File: src/rtl/div_pkg.sv
// Shared definitions for the 16-by-8 unsigned sequential divider.
// Holds the operand/result widths, the iteration count and the
// controller state encoding used by div_u16x8.
package div_pkg;

  localparam int DIVIDEND_W = 16;
  localparam int DIVISOR_W  = 8;
  localparam int ITERS      = 16;
  localparam int CNT_W      = 5;

  typedef enum logic [1:0] {
    IDLE = 2'd0,
    RUN  = 2'd1,
    DONE = 2'd2
  } state_e;

endpackage

File: src/rtl/div_step.sv
// One restoring-division iteration, purely combinational.
//   rem_i     : 9-bit partial remainder before this step (always < divisor)
//   bit_i     : next dividend bit, MSB first
//   divisor_i : 8-bit divisor
//   rem_o     : partial remainder after shift / conditional subtract
//   q_o       : quotient bit produced by this step
module div_step
  import div_pkg::*;
(
  input  logic [DIVISOR_W:0]   rem_i,
  input  logic                 bit_i,
  input  logic [DIVISOR_W-1:0] divisor_i,
  output logic [DIVISOR_W:0]   rem_o,
  output logic                 q_o
);

  logic [DIVISOR_W:0] shifted;
  logic [DIVISOR_W:0] diff;

  // rem_i is always below the divisor, so its top bit is zero and the
  // left shift cannot lose information; the shifted value needs 9 bits.
  assign shifted = {rem_i[DIVISOR_W-1:0], bit_i};
  assign diff    = shifted - {1'b0, divisor_i};
  assign q_o     = (shifted >= {1'b0, divisor_i});
  assign rem_o   = q_o ? diff : shifted;

endmodule

File: src/rtl/div_u16x8.sv
// Sequential unsigned divider: 16-bit dividend / 8-bit divisor, one
// restoring step per clock.
//   clk, rst_n  : clock, asynchronous active-low reset
//   start       : request, accepted while busy is low
//   dividend    : 16-bit operand, captured on accept
//   divisor     : 8-bit operand, captured on accept
//   busy        : high while iterating (RUN state)
//   done        : one-cycle pulse when a new result is presented
//   quotient    : 16-bit result, held until the next done
//   remainder   : 8-bit result, held alongside quotient
//   div_by_zero : set when the latest result came from a zero divisor
// A zero divisor skips iteration entirely and reports
// quotient=FFFF, remainder=dividend[7:0].
module div_u16x8
  import div_pkg::*;
(
  input  logic                  clk,
  input  logic                  rst_n,
  input  logic                  start,
  input  logic [DIVIDEND_W-1:0] dividend,
  input  logic [DIVISOR_W-1:0]  divisor,
  output logic                  busy,
  output logic                  done,
  output logic [DIVIDEND_W-1:0] quotient,
  output logic [DIVISOR_W-1:0]  remainder,
  output logic                  div_by_zero
);

  state_e                state_q, state_d;
  logic [CNT_W-1:0]      cnt_q;
  logic [DIVISOR_W:0]    rem_q;
  // Holds the dividend; quotient bits are shifted in from the LSB as the
  // dividend bits leave from the MSB, so after 16 steps it is the quotient.
  logic [DIVIDEND_W-1:0] dvd_q;
  logic [DIVISOR_W-1:0]  dvs_q;
  logic [DIVIDEND_W-1:0] quot_q;
  logic [DIVISOR_W-1:0]  rem_out_q;
  logic                  dbz_q;
  logic                  done_q;

  logic                  accept;
  logic                  last_iter;
  logic [DIVISOR_W:0]    rem_next;
  logic                  q_bit;

  div_step u_step (
    .rem_i     (rem_q),
    .bit_i     (dvd_q[DIVIDEND_W-1]),
    .divisor_i (dvs_q),
    .rem_o     (rem_next),
    .q_o       (q_bit)
  );

  assign accept    = start && (state_q != RUN);
  assign last_iter = (cnt_q == CNT_W'(ITERS - 1));

  // NOTE: every variable assigned in always_comb gets a default first, so
  // no path leaves it unassigned and no latch is inferred.
  always_comb begin
    state_d = state_q;
    unique case (state_q)
      IDLE, DONE: begin
        if (accept) state_d = (divisor == '0) ? DONE : RUN;
        else        state_d = IDLE;
      end
      RUN: begin
        if (last_iter) state_d = DONE;
      end
      default: state_d = IDLE;
    endcase
  end

  // NOTE: sequential state uses non-blocking assignments so every register
  // samples pre-edge values regardless of statement order.
  always_ff @(posedge clk or negedge rst_n) begin
    if (!rst_n) begin
      state_q   <= IDLE;
      cnt_q     <= '0;
      rem_q     <= '0;
      dvd_q     <= '0;
      dvs_q     <= '0;
      quot_q    <= '0;
      rem_out_q <= '0;
      dbz_q     <= 1'b0;
      done_q    <= 1'b0;
    end else begin
      state_q <= state_d;
      done_q  <= (state_d == DONE);

      if (accept) begin
        dvd_q <= dividend;
        dvs_q <= divisor;
        rem_q <= '0;
        cnt_q <= '0;
      end else if (state_q == RUN) begin
        dvd_q <= {dvd_q[DIVIDEND_W-2:0], q_bit};
        rem_q <= rem_next;
        cnt_q <= cnt_q + CNT_W'(1);
      end

      // Results change only on the edge that enters DONE. Entering DONE
      // together with an accept can only mean a zero divisor.
      if (state_d == DONE) begin
        if (accept) begin
          quot_q    <= '1;
          rem_out_q <= dividend[DIVISOR_W-1:0];
          dbz_q     <= 1'b1;
        end else begin
          quot_q    <= {dvd_q[DIVIDEND_W-2:0], q_bit};
          rem_out_q <= rem_next[DIVISOR_W-1:0];
          dbz_q     <= 1'b0;
        end
      end
    end
  end

  assign busy        = (state_q == RUN);
  assign done        = done_q;
  assign quotient    = quot_q;
  assign remainder   = rem_out_q;
  assign div_by_zero = dbz_q;

endmodule

File: config.mk
export PLATFORM = ihp-sg13g2
export DESIGN_NAME = div_u16x8
export DESIGN_NICKNAME = d
export VERILOG_FILES = /design/src/rtl/div_pkg.sv /design/src/rtl/div_step.sv /design/src/rtl/div_u16x8.sv
export SDC_FILE = /design/constraint.sdc
export NUM_CORES = 1
export LEC_CHECK = 0
export ABC_AREA = 1
export BUFFER_PORTS_ARGS = -buffer_cell sg13g2_buf_2
export CAP_MARGIN = 30
export CORE_ASPECT_RATIO = 1.4
export CORE_MARGIN = 20
export CORE_UTILIZATION = 50
export DETAILED_ROUTE_END_ITERATION = 16
export GPL_ROUTABILITY_DRIVEN = 0
export PLACE_DENSITY_LB_ADDON = 0.3
export SYNTH_ARGS = -nofsm -noshare
export SYNTH_HDL_FRONTEND = slang
export SYNTH_SLANG_ARGS = --single-unit
File: constraint.sdc
create_clock -name clk -period 1.3 [get_ports clk]
set_input_delay 0.13 -clock clk [delete_from_list [all_inputs] [get_ports clk]]
set_output_delay 0.13 -clock clk [all_outputs]
set_load 0.01 [all_outputs]
* After elaboration in Yosys (flattened, before gate mapping)
Cells that the tools add are included.
** Word-level totals
- Register bits after elaboration :: 65
- Logic and storage cells :: 36
- Output and inout bits :: 27
- Memories kept :: 0
- Bits in writable memories :: 0
- Bits in latches :: 0
- Bits in read-only memories :: 0
- Bits of input ports :: 27
** Cells by class
- Div/mod/pow operators :: 0
- Eq/ne operators :: 5
- Muxes and demuxes :: 14
- Shifts and indexed selects :: 0
- $lt $le $gt $ge :: 1
- Bitwise gates (word level) :: 0
- $mul :: 0
- Add/subtract/negate cells :: 2
- Reductions and logical operators :: 5
** Operators with widths (count)
- $mux W16 :: 3
- $mux W8 :: 4
- $mux W5 :: 2
- $ge A9 B8 Y1 :: 1
- $logic_not A8 Y1 :: 1
- $sub A8 B8 Y8 :: 1
- $mux W2 :: 3
- $add A5 B1 Y5 const B :: 1
- $eq A5 B4 Y1 const B :: 1
- $eq A2 B2 Y1 const B :: 2
- $pmux W2 S2 :: 1
- $eq A2 B1 Y1 const B :: 1
- $logic_not A2 Y1 :: 1
- $ne A2 B1 Y1 const B :: 1
- $reduce_bool A2 Y1 :: 1
- $reduce_or A2 Y1 :: 1
- $logic_and A1 B1 Y1 :: 1
- $mux W1 :: 1

* Longest topological paths before layout
Gate-level depths: netlist of the first run.
- Word-level depth :: 5
- Depth in mapped cells :: 18
- Depth with buffers taken out :: 18

* Cells and area by module
A second synthesis of the first run with hierarchy kept.
** Unflattened totals
- Cells, all modules :: 385
- Area, all modules :: 6083.6 sq um
** Modules (own cells, without submodules)
- div_u16x8 :: instances 1, area an instance 5428.6 sq um, seq. area each 3184.3 sq um, cells an instance 317
- div_step :: instances 1, area an instance 655.0 sq um, seq. area each 0.0 sq um, cells an instance 68

* Worst setup path before layout of the first run
Ideal clock, no wire load.
- Path kind :: reg-to-reg
- Start point :: register dvs_q[0]
- End point :: register rem_out_q[1], in the netlist remainder[1]
- Cell stages (with the launch flop) :: 19
- Path buffers :: 0
- Setup time :: 0.120 ns
- Data required time :: 1.180 ns
- Clock period less this slack :: 1.375 ns
- Path slack :: -0.075 ns
- Arrival :: 1.255 ns
- Path through :: dfrbpq_1 > inv_2 > nor2_2 > o21ai_1 > nand2_1 > nand2_2 > nand2_2 > nand2_2 > nand2_2 > nand2_2 > nand2_2 > nand3_1 > nand3_1 > nand2_2 > nor2_2 > nand2_1 > o21ai_1 > nor2_1 > nor2_1
** Between the ends
- Cells in the longest elaborated chain, start to end :: 3
- Elaborated cells on any way between the ends :: 4
- Those cells by class :: 1 x add/sub; 1 x order compare; 2 x mux
** Ends and longest elaborated chain
- start, declared :: line div_u16x8.sv:35 : logic [DIVISOR_W-1:0] dvs_q;
- start signal, assigned :: line div_u16x8.sv:92 : dvs_q <= divisor;
- $sub A8 B8 Y8 or $ge A9 B8 Y1 (tied branches) :: line div_step.sv:23, div_step.sv:24
- $mux W8 * :: line div_step.sv:25 : assign rem_o = q_o ? diff : shifted;
- $mux W8 * :: line div_u16x8.sv:104 : if (accept) begin
- end signal, assigned :: line div_u16x8.sv:106 : rem_out_q <= dividend[DIVISOR_W-1:0];
- end signal, assigned :: line div_u16x8.sv:110 : rem_out_q <= rem_next[DIVISOR_W-1:0];
- end, declared :: line div_u16x8.sv:37 : logic [DIVISOR_W-1:0] rem_out_q;
Every way passes the cells marked *; elsewhere a longest branch is shown, timed or not.
A chain may end at the register's enable or synchronous reset.

* Worst setup path after layout of the first run
- Start point :: register dvs_q[0]
- End point :: register rem_q[4]
** Between the ends
- Cells in the longest elaborated chain, start to end :: 4
- Elaborated cells on any way between the ends :: 5
- Those cells by class :: 1 x add/sub; 1 x order compare; 3 x mux
** Ends and longest elaborated chain
- $sub A8 B8 Y8 or $ge A9 B8 Y1 (tied branches) :: line div_step.sv:23, div_step.sv:24
- $mux W8 * :: line div_step.sv:25
- $mux W8 * :: line div_u16x8.sv:95 : end else if (state_q == RUN) begin
- $mux W8 * :: line div_u16x8.sv:90 : if (accept) begin
- end signal, assigned :: line div_u16x8.sv:97 : rem_q <= rem_next;
- end, declared :: line div_u16x8.sv:31 : logic [DIVISOR_W:0] rem_q;
Every way passes the cells marked *; elsewhere a longest branch is shown, timed or not. The select of a mux whose other input is x is not followed.

==> summary.txt, run 1 <==
Critical path
  – Type of the worst setup path: register to register
  – Top delay family on crit path: simple AND/OR/NAND/NOR gates
  – CP max stage cell: dfrbpq_2
  – Most used cell, CP: nand2_2
  – CP max FO: 8
  – Startpoint Class: register
  – CP Capture Type: register
  – CP Data Arrival Time: 1.74 ns
  – CP max stage delay: 0.19 ns
  – WP buf/inv: 2
  – Required @ worst endpoint: 1.52 ns
  – Critical Path, Cell by Cell: inv_4, nor2_2, o21ai_1, nand2_1, nand2_2, nand2_2, nand2_2, nand2_2, nand2_2, nand2_2, nand3_1, nand3_1, nand2_2, nor2_2, buf_8, nand2_1, o21ai_1, nand2_1, nand2_1

Floorplan
  – Die height: 164.3 µm
  – Die width: 128.8 µm
  – TAP cells: 0
  – Initial core utilization: 51.66%
  – Core area: 10680 µm²
  – Row count: 32
  – I/O pins: 54
  – Die area: 21160 µm²

Clock network
  – TritonCTS Buffers: 17
  – Worst-Skew Late Latency: 0.34 ns
  – Clock sinks: 64
  – CTS clk-pin slew, worst paths: 0.03 ns
  – H-tree levels: 4
  – Clk Tree Root Cell: buf_4
  – CTS tree: done
  – Clock buffer depth: 2

Job
  – Max cap viols: 0

STA
  – Tmin final: 1.523 ns
  – Slew headroom: 90.18%
  – Max Freq: 0.6566 GHz
  – Final period util: 117.2%
  – Maximum clock skew at final layout: 0.005851 ns
  – Final hold vios: 0
  – # setup viols final: 18
  – Setup TNS: -3.231 ns
  – PnR worst setup slack: -0.2230 ns
  – Worst-margin pin slew: 0.2461 ns
  – Pins over their fanout limit: 1
  – Max-slew violations: 0
  – RSZ-0062 raised after global routing: true

Drt
  – Post-route ant nets: 0
  – Metal4 wire length: 502 µm
  – Via count: 2894
  – Top Metal Used: Metal4
  – Final wirelength: 11670 µm
  – Router iterations before antenna repair: 4
  – Initial DRC Count: 132
  – WL Metal2: 6896 µm
  – Residual DRC: 0
  – Routed wl Metal3: 4272 µm
  – Post-DR wirelength/cell: 22.57 µm
  – Post-DR vias/cell: 5.598

Cells and area
  – Share of layout cells above drive strength 1: 21.28%
  – Layout filler cell count: 508
  – Most common cell after layout, fill and taps aside: nand2_1
  – Area Growth Syn to Fin: 34.25%
  – Antenna Cells: 0
  – Final core occ: 69.36%
  – Commonest non-fill, non-tap cells in the layout: nand2_1 (85), buf_1 (80), dfrbpq_1 (62)
  – Final nets: 531
  – Footprint of the multi-input gates: 2168 µm²
  – Sequential cell area: 3139 µm²

Synthesis
  – Syn nets: 377
  – Cells after synthesis: 350
  – Synth warn: 1
  – Post-Syn Area: 5519 µm²
  – Sequential area share after synthesis: 56.81%
  – Synth cell types: 23
  – Syn_area_per_cell: 15.77 µm²
  – Number of synthesized register bits: 64

Power and ir drop
  – Lkg Pwr: 0.2583 µW
  – PD cells: 1253 nW/µm²
  – Tot Pwr: 9288 µW
  – Peak VDD IR: 15100 µV

Place
  – Post-DP HPWL: 8659 µm
  – Buffers on Ports: 53
  – Setup WS pre-CTS: -0.1865 ns

Hold path
  – Min-Delay Path Class: input pin to register

GRT
  – Initial antenna violation count: 0
  – Vias in the first global route: 2865
  – Global-route wire length before repair: 18490 µm
  – Gr ovfl total: 0
  – Largest net degree at the start of global routing: 17
  – Total global-route track usage: 8.004%

Run status
  – Failing checks: max-fanout violations, negative setup slack
  – Outcome: complete, but fails checks
sequential cells by signal (all words and copies together) (netlist names):
signal / flops
div_by_zero: 1
quotient: 16
done: 1
remainder: 8
rem_q: 8
cnt_q: 5
dvs_q: 8
state_q: 1
dvd_q: 16
per-layer routing:
layer,up-vias,GRT usage [%]
Metal2,1316,22.89
Metal5,-,0
Metal3,78,10.26
Metal1,1500,-
Metal4,0,0.3552
metrics by stage:
stage / instances / cell area [µm²] / hold slack, ns
after floorplan: 350 / 5525 / 0.2270
after global placement: 455 / 6457 / 0.2903
after detailed placement: 455 / 6457 / 0.2902
after CTS: 514 / 7278 / 0.0003820
after global routing: 517 / 7410 / 0.000009659
final: 517 / 7410 / 0.009832
kinds of logic (layout without fill, tap and decap cells):
family                    after synthesis  in the layout  synth area share [%]
AOI/OAI and AO/OA                      57             57                 9.533
xor gates and xnor gates               11             11                 2.893
buffers and inverters                  42            209                 4.701
DFF                                    64             64                 56.81
muxes                                   5              5                 1.644
and+or+nand+nor                       171            171                 24.42
where the power goes:
part           total, µW  internal [µW]  switching [µW]
sequential          4410           4020             392
clock               1630           1060             579
combinational       3240           1510            1730
total               9290           6590            2700
cells in the mapped netlist:
| master | count | area share, % |
|---|---|---|
| nor2_1 | 34 | 4.5 |
| inv_1 | 26 | 2.6 |
| nand4_1 | 1 | 0.20 |
| xor2_1 | 2 | 0.53 |
| and2_1 | 2 | 0.33 |
| nor2b_1 | 1 | 0.16 |
| nand2_1 | 91 | 12 |
| xnor2_1 | 9 | 2.4 |
| buf_2 | 1 | 0.16 |
| a22oi_1 | 1 | 0.20 |
| nand3_1 | 20 | 3.3 |
| a21o_1 | 2 | 0.46 |
| dfrbpq_1 | 64 | 57 |
| nor2_2 | 2 | 0.39 |
| mux2_1 | 5 | 1.6 |
| nor3_1 | 1 | 0.16 |
| buf_1 | 12 | 1.6 |
| o21ai_1 | 42 | 6.9 |
| inv_2 | 3 | 0.39 |
| nor4_1 | 2 | 0.39 |
| nand2b_1 | 9 | 1.5 |
| a21oi_1 | 12 | 2.0 |
| nand2_2 | 8 | 1.6 |
path summary, 6_finish.rpt:
kind / slack [ns] / cells after the start / endpoint / startpoint
min reg2reg: 0.30 / 2 / quotient[2]$_DFFE_PN0P_ / quotient[2]$_DFFE_PN0P_
max: -0.22 / 19 / rem_q[4]$_DFFE_PN0P_ / dvs_q[0]$_DFFE_PN0P_
max reg2reg: -0.22 / 19 / rem_q[4]$_DFFE_PN0P_ / dvs_q[0]$_DFFE_PN0P_
min in group asynchronous: 0.03 / 1 / dvd_q[6]$_DFFE_PN0P_ / rst_n
max in group asynchronous: 0.80 / 3 / dvs_q[1]$_DFFE_PN0P_ / rst_n
min: 0.01 / 3 / dvd_q[6]$_DFFE_PN0P_ / dividend[6]
timing repair:
item,CTS,global route
resized for setup,2,14
hold endpoints to repair,13,4
setup buffers,16,2
pin swaps,7,8
cloned,0,0
endpoints found under the setup margin,19,35
hold buffers,13,4
tightest hold or removal path, stage by stage:
cell and delay (ns):
buf_2 0.06, nand2_1 0.05, nand3_1 0.07
final cells by class:
cell class	count	share of cell area, %
Multi-Input combinational cell	244	29.26
Inverter	29	2.253
Sequential cell	64	42.36
Timing Repair Buffer	148	19.37
Clock buffer	32	6.758
(Power assumes the default switching activity.)
==> run 2: changes to the inputs <==
--- a/config.mk
+++ b/config.mk
@@ -8,7 +8,7 @@
 export ABC_AREA = 1
 export BUFFER_PORTS_ARGS = -buffer_cell sg13g2_buf_2
 export CAP_MARGIN = 30
-export CORE_ASPECT_RATIO = 1.4
+export CORE_ASPECT_RATIO = 1.75
 export CORE_MARGIN = 20
 export CORE_UTILIZATION = 50
 export DETAILED_ROUTE_END_ITERATION = 16
==> constraint.sdc (replaced) <==
create_clock -name clk -period 1.25 [get_ports clk]
set_input_delay 0.125 -clock clk [delete_from_list [all_inputs] [get_ports clk]]
set_output_delay 0.125 -clock clk [all_outputs]
set_load 0.01 [all_outputs]
==> run 2 against run 1 <==
Fmax shrank 6.3%. The run still ends with max-fanout violations, negative setup slack unresolved. Global-route usage increased by 0.71 points. Sequential share of layout area decreased by 1.5 points. Worst hold slack better by 0.0092 ns. Sequential cell count unchanged. Critical path type unchanged. Die area increased by 1.0%. Core utilization increased by 1.9 points. Final area up 3.7%. Clock skew fell by 0.0011 ns. Register-to-register slack got worse by 0.15 ns. Largest power group unchanged.
==> summary.txt, run 2 (synthesis results as in run 1) <==
STA
  – Final hold vios: 0 (unchanged)
  – Pins over their fanout limit: 1 (unchanged)
  – Maximum clock skew at final layout: 0.004771 ns (-0.001081 ns)
  – Max-slew violations: 0 (unchanged)
  – Final period util: 130.1% (+13 points)
  – # setup viols final: 19 (+1)
  – Max Freq: 0.6150 GHz (-6.3%)
  – Tmin final: 1.626 ns (+0.1029 ns)
  – Slew headroom: 90.02% (-0.17 points)
  – RSZ-0062 raised after global routing: true
  – PnR worst setup slack: -0.3759 ns (-0.1529 ns)
  – Worst hold slack: 0.01908 ns (+0.009244 ns)
  – Worst-margin pin slew: 0.2503 ns (+0.004155 ns)

Power and ir drop
  – Lkg Pwr: 0.2557 µW (-1.0%)
  – P_sw: 2985 µW (+11%)
  – Gate power share: 36.8% (+1.9 points)
  – Sequential power share: 46.1% (-1.4 points)
  – PD cells: 1295 nW/µm² (+3.3%)
  – Clock share of power: 17.1% (-0.5 points)
  – Peak VDD IR: 27020 µV (+79%)
  – Pint: 6962 µW (+5.7%)
  – Sw frac: 30.01% (+0.94 points)

Clock network
  – CTS clk-pin slew, worst paths: 0.03 ns (about the same)
  – Worst-Skew Late Latency: 0.33 ns (about the same)
  – Clk Tree Root Cell: buf_4
  – Clock buffer depth: 2 (unchanged)
  – Clock sinks: 64 (unchanged)
  – TritonCTS Buffers: 17 (unchanged)
  – H-tree levels: 4 (unchanged)
  – CTS tree: done

Critical path
  – Top delay family on crit path: simple AND/OR/NAND/NOR gates
  – CP Capture Type: register
  – Critical Path, Cell by Cell: inv_4, nor2_2, o21ai_1, nand2_1, nand2_2, nand2_2, nand2_2, nand2_2, nand2_2, nand2_2, nand3_1, nand3_1, nand2_2, nor2_2, buf_1, nand2_2, o21ai_1, nand2_1, nand2_1
  – WP buf/inv: 2 (unchanged)
  – CP Data Arrival Time: 1.84 ns (+0.10 ns)
  – Most used cell, CP: nand2_2
  – CP max stage delay: 0.20 ns (about the same)
  – Required @ worst endpoint: 1.46 ns (-0.06 ns)
  – CP max stage cell: dfrbpq_2
  – Type of the worst setup path: register to register
  – CP max FO: 8 (unchanged)
  – Startpoint Class: register

Drt
  – Initial DRC Count: 232 (+76%)
  – Residual DRC: 0 (unchanged)
  – Post-route ant nets: 0 (unchanged)
  – Router iterations before antenna repair: 5 (+1)
  – Via count: 3103 (+7.2%)
  – Post-DR vias/cell: 5.632 (+0.61%)
  – Post-DR wirelength/cell: 23.09 µm (+2.3%)
  – Final wirelength: 12720 µm (+9.0%)

Place
  – Setup WS pre-CTS: -0.2668 ns (-0.08036 ns)
  – Post-DP HPWL: 8885 µm (+2.6%)
  – Inst Count DP: 457 (+0.44%)
  – Buffers on Ports: 53 (unchanged)
  – Area post-placement: 6476 µm² (+0.28%)

Cells and area
  – Most common cell after layout, fill and taps aside: buf_1
  – Final std cells w/o fill: 551 (+6.6%)
  – Antenna Cells: 0 (unchanged)
  – Commonest non-fill, non-tap cells in the layout: buf_1 (105), nand2_1 (87), buf_2 (67)
  – Final nets: 565 (+6.4%)
  – Area Growth Syn to Fin: 39.22%
  – Finished Cell Area: 7684 µm² (+3.7%)
  – Final core occ: 71.30% (+1.9 points)
  – Share of layout cells above drive strength 1: 21.60% (+0.32 points)

Floorplan
  – Die height: 179.0 µm (+8.9%)
  – Die area: 21380 µm² (+1.0%)
  – Row count: 36 (+13%)
  – Initial core utilization: 51.21% (-0.45 points)
  – TAP cells: 0 (unchanged)
  – Core area: 10780 µm² (+0.88%)
  – I/O pins: 54 (unchanged)
  – Die width: 119.4 µm (-7.3%)

Run status
  – Outcome: complete, but fails checks
  – Failing checks: max-fanout violations, negative setup slack

GRT
  – Total global-route track usage: 8.711% (+0.71 points)
  – Initial antenna violation count: 0 (unchanged)
  – Vias in the first global route: 3034 (+5.9%)
  – Largest net degree at the start of global routing: 17 (unchanged)
  – Global-route wire length before repair: 19840 µm (+7.3%)
  – Gr ovfl total: 0 (unchanged)

Hold path
  – Min-Delay Path Class: input pin to register

Job
  – Max cap viols: 0 (unchanged)
## run 2: changes by cell type in the layout (fill, tap and decap cells not counted)
cell | previous run | this run
inv_1 | 26 | 25
nand2_1 | 85 | 87
dfrbpq_2 | 2 | 3
nor4_1 | 2 | 1
dfrbpq_1 | 62 | 61
buf_4 | 1 | 3
buf_2 | 60 | 67
dlygate4sd3_1 | 17 | 18
inv_2 | 2 | 3
buf_8 | 22 | 21
buf_1 | 80 | 105
nor4_2 | 0 | 1
nand2_2 | 14 | 12
## run 2: layout make-up
type | count | area, µm²
Inverter | 29 | 168.7
Sequential cell | 64 | 3141
Fill cell | 489 | 3094
Timing Repair Buffer | 182 | 1702
Multi-Input combinational cell | 244 | 2172
Clock buffer | 32 | 500.8
## run 2: worst reg2reg max path: stages, from the launching register on
cell and delay (ns):
dfrbpq_2 0.20, inv_4 0.03, nor2_2 0.07, o21ai_1 0.08
nand2_1 0.05, nand2_2 0.06, nand2_2 0.04, nand2_2 0.06
nand2_2 0.04, nand2_2 0.05, nand2_2 0.04, nand3_1 0.10
nand3_1 0.08, nand2_2 0.10, nor2_2 0.17, buf_1 0.12
nand2_2 0.04, o21ai_1 0.06, nand2_1 0.07, nand2_1 0.04
## run 2: timing repair
item	4_1_cts	5_1_grt
endpoints found under the hold margin	17	1
endpoints found under the setup margin	30	41
pin swaps	10	12
resized for setup	2	20
hold buffers	17	1
setup buffers	49	3
## run 2: through the flow
| step | total power, µW | setup TNS [ns] |
|---|---|---|
| after floorplan | 6347 | -1.530 |
| after global placement | 7521 | -2.422 |
| after detailed placement | 7623 | -3.951 |
| after CTS | 9759 | -4.275 |
| after global routing | 10500 | -7.436 |
| final | 9948 | -5.689 |
## run 2: per-layer routing
layer / track usage [%] / share of wire [%] / wire (µm) / vias to the layer above
Metal1: - / - / - / 1569
Metal2: 25.11 / 58 / 7393 / 1404
Metal3: 10.69 / 35 / 4458 / 126
Metal4: 1.158 / 6.6 / 844 / 4
Metal5: 0 / 0.20 / 26 / -
## run 2: worst paths after layout
check,from,to,slack [ns],cells past startpoint
setup / recovery,dvs_q[0]$_DFFE_PN0P_,rem_q[1]$_DFFE_PN0P_,-0.38,19
hold / removal,dividend[3],dvd_q[3]$_DFFE_PN0P_,0.02,3
setup reg to reg,dvs_q[0]$_DFFE_PN0P_,rem_q[1]$_DFFE_PN0P_,-0.38,19
hold reg to reg,quotient[4]$_DFFE_PN0P_,quotient[4]$_DFFE_PN0P_,0.30,2
max in group asynchronous,rst_n,remainder[1]$_DFFE_PN0P_,0.62,4
min in group asynchronous,rst_n,dvs_q[0]$_DFFE_PN0P_,0.04,1
## run 2: power by group through the flow
stage | Clock, µW | Combinational, µW | Sequential (µW)
global route | 1810 | 4040 | 4650
finish | 1700 | 3660 | 4590
CTS | 1720 | 3460 | 4580
global placement | 0 | 2940 | 4580
detailed placement | 0 | 3020 | 4610
floorplan | 0 | 1760 | 4590
==> run 3: changes to the inputs <==
==> constraint.sdc (replaced) <==
create_clock -name clk -period 1.4 [get_ports clk]
set_input_delay 0.14 -clock clk [delete_from_list [all_inputs] [get_ports clk]]
set_output_delay 0.14 -clock clk [all_outputs]
set_load 0.01 [all_outputs]
==> run 3 against run 2 <==
The flow still finishes with violations (max-fanout violations, negative setup slack). Critical path depth is 2 lower. First-iteration DRC count is 38% lower. Non-clock buffer count is 27 lower. Global-route usage is 0.47 points lower. Sequential power is 11% lower. Via count is 6.0% lower. Cell count is 7.6% lower. Combinational power is 15% lower. Worst hold slack better by 0.0083 ns. Register-to-register slack better by 0.17 ns. Sequential cell count stayed put. Clock skew is 0.0013 ns lower.
==> summary.txt, run 3 (synthesis results as in run 1) <==
Run status
  – Outcome: complete, but fails checks
  – Failing checks: max-fanout violations, negative setup slack

Critical path
  – Required @ worst endpoint: 1.61 ns (+0.15 ns)
  – Type of the worst setup path: register to register
  – CP max FO: 7 (-1)
  – Most used cell, CP: nand2_2
  – CP max stage delay: 0.22 ns (+0.02 ns)
  – RR Endpoint: remainder[3]$_DFFE_PN0P_
  – CP Capture Type: register
  – Critical Path, Cell by Cell: nor2_2, o21ai_1, nand2_1, nand2_2, nand2_2, nand2_2, nand2_2, nand2_2, nand2_2, nand3_1, nand3_1, nand2_2, nand2_2, buf_1, o21ai_1, nor2_1, nor2_1
  – R2R Setup Slk: -0.20 ns (+0.17 ns)
  – CP Data Arrival Time: 1.81 ns (-0.03 ns)
  – Cells on worst reg2reg path: 17 (-2)
  – Startpoint Class: register
  – Reg-to-Reg Start: rem_q[0]$_DFFE_PN0P_
  – CP max stage cell: dfrbpq_1

Floorplan
  – Die width: 119.4 µm (unchanged)
  – Row count: 36 (unchanged)
  – Die height: 179.0 µm (unchanged)
  – Die area: 21380 µm² (unchanged)
  – Core area: 10780 µm² (unchanged)
  – TAP cells: 0 (unchanged)
  – Initial core utilization: 51.21% (unchanged)
  – I/O pins: 54 (unchanged)

Cells and area
  – Most common cell after layout, fill and taps aside: nand2_1
  – Area Growth Syn to Fin: 30.83%
  – Finished Cell Area: 7221 µm² (-6.0%)
  – Final nets: 538 (-4.8%)
  – Commonest non-fill, non-tap cells in the layout: nand2_1 (87), buf_1 (80), dfrbpq_1 (63)
  – Share of layout cells above drive strength 1: 19.84% (-1.8 points)
  – Final std cells w/o fill: 509 (-7.6%)
  – Antenna Cells: 0 (unchanged)

Place
  – Area post-placement: 6352 µm² (-1.9%)
  – Buffers on Ports: 53 (unchanged)
  – Setup WS pre-CTS: -0.1134 ns (+0.1534 ns)
  – Inst Count DP: 448 (-2.0%)
  – Post-DP HPWL: 8723 µm (-1.8%)

Drt
  – Final wirelength: 12120 µm (-4.8%)
  – Via count: 2916 (-6.0%)
  – Post-route ant nets: 0 (unchanged)
  – Initial DRC Count: 143 (-38%)
  – Post-DR wirelength/cell: 23.81 µm (+3.1%)
  – Router iterations before antenna repair: 4 (-1)
  – Post-DR vias/cell: 5.729 (+1.7%)
  – Residual DRC: 0 (unchanged)

Clock network
  – TritonCTS Buffers: 17 (unchanged)
  – Clock sinks: 64 (unchanged)
  – Clk Tree Root Cell: buf_4
  – CTS tree: done
  – H-tree levels: 4 (unchanged)
  – Clock buffer depth: 2 (unchanged)
  – CTS clk-pin slew, worst paths: 0.03 ns (about the same)
  – Worst-Skew Late Latency: 0.33 ns (about the same)

STA
  – PnR worst setup slack: -0.2037 ns (+0.1722 ns)
  – Max-slew violations: 0 (unchanged)
  – Slew headroom: 89.68% (-0.34 points)
  – Final hold vios: 0 (unchanged)
  – Maximum clock skew at final layout: 0.003513 ns (-0.001257 ns)
  – Worst hold slack: 0.02734 ns (+0.008267 ns)
  – Pins over their fanout limit: 1 (unchanged)
  – RSZ-0062 raised after global routing: true
  – Worst-margin pin slew: 0.2588 ns (+0.008450 ns)
  – Final period util: 114.6% (-16 points)
  – # setup viols final: 18 (-1)
  – Max Freq: 0.6235 GHz (+1.4%)
  – Tmin final: 1.604 ns (-0.02218 ns)

GRT
  – Vias in the first global route: 2896 (-4.5%)
  – Largest net degree at the start of global routing: 17 (unchanged)
  – Initial antenna violation count: 0 (unchanged)
  – Total global-route track usage: 8.238% (-0.47 points)
  – Gr ovfl total: 0 (unchanged)
  – Global-route wire length before repair: 18580 µm (-6.4%)

Hold path
  – Hold_sp: start
  – Hold endpoint: state_q[0]$_DFF_PN0_
  – Hold Path Stages: 3 (unchanged)
  – Min-Delay Path Class: input pin to register

Power and ir drop
  – Peak VDD IR: 13110 µV (-51%)
  – Clock share of power: 15.8% (-1.3 points)
  – Gate power share: 36.2% (-0.6 points)
  – Sw frac: 29.76% (-0.25 points)
  – Pint: 6008 µW (-14%)
  – P_sw: 2545 µW (-15%)
  – Sequential power share: 47.9% (+1.8 points)
  – Lkg Pwr: 0.2655 µW (+3.8%)
  – PD cells: 1185 nW/µm² (-8.5%)

Job
  – Max cap viols: 0 (unchanged)
run 3: cell count changes in the layout (fill, tap and decap cells not counted), sizes merged:
cell         change
buf             -37
dlygate4sd3      -5
run 3: timing repair:
action                     CTS  global route
pin swaps                   13             9
hold endpoints to repair    10             4
hold buffers                10             3
setup endpoints to repair   16            28
setup buffers               26            11
gates resized for setup      3            10
gates cloned                 0             0
run 3: cell type report:
class | count | area (µm²)
clock buffers | 17 | 391.9
fillers | 551 | 3556
inverters | 29 | 163.3
multi-input cells | 244 | 2154
flip-flops and latches | 64 | 3137
repair buffers | 155 | 1375
run 3: power groups by stage:
stage               logic [µW]  clock network [µW]  registers (µW)
finish                    3100                1350            4100
global route              3430                1440            4170
CTS                       2930                1370            4100
detailed placement        2610                   0            4120
global placement          2540                   0            4100
floorplan                 1560                   0            4090
run 3: routing by layer:
layer / track usage [%] / wire, µm / vias to the layer above
Metal1: - / - / 1495
Metal4: 0.3178 / 724 / 0
Metal2: 24.65 / 7175 / 1329
Metal3: 10.01 / 4217 / 92
Metal5: 0 / 0 / -
run 3: worst max-delay path by stage:
stage          slack [ns]                        to  depth (start not counted)            startpoint
3_3_place_gp        -0.04      rem_q[4]$_DFFE_PN0P_                         17  dvs_q[0]$_DFFE_PN0P_
2_1_floorplan        0.02  remainder[1]$_DFFE_PN0P_                         18  dvs_q[0]$_DFFE_PN0P_
3_5_place_dp        -0.11  remainder[4]$_DFFE_PN0P_                         17  dvs_q[1]$_DFFE_PN0P_
4_1_cts             -0.11  remainder[4]$_DFFE_PN0P_                         17  dvs_q[1]$_DFFE_PN0P_
5_1_grt             -0.34  remainder[2]$_DFFE_PN0P_                         18  dvs_q[1]$_DFFE_PN0P_
6_report            -0.20  remainder[3]$_DFFE_PN0P_                         17  rem_q[0]$_DFFE_PN0P_
run 3: metrics by stage:
step,TNS (ns),total power (µW),utilization [%]
global placement,-0.1479,6639,58.94
CTS,-1.186,8403,65.79
global route,-5.303,9042,67.00
finish,-2.972,8554,67.00
floorplan,0,5650,-
detailed placement,-1.247,6725,58.94
run 3: worst max-delay path, delay by kind of cell, from the launching register on:
family                 cells  cell delay [ns]
AOI/OAI and AO/OA          2             0.26
buffers and inverters      1             0.09
DFF                        1             0.22
and+or+nand+nor           14             0.90
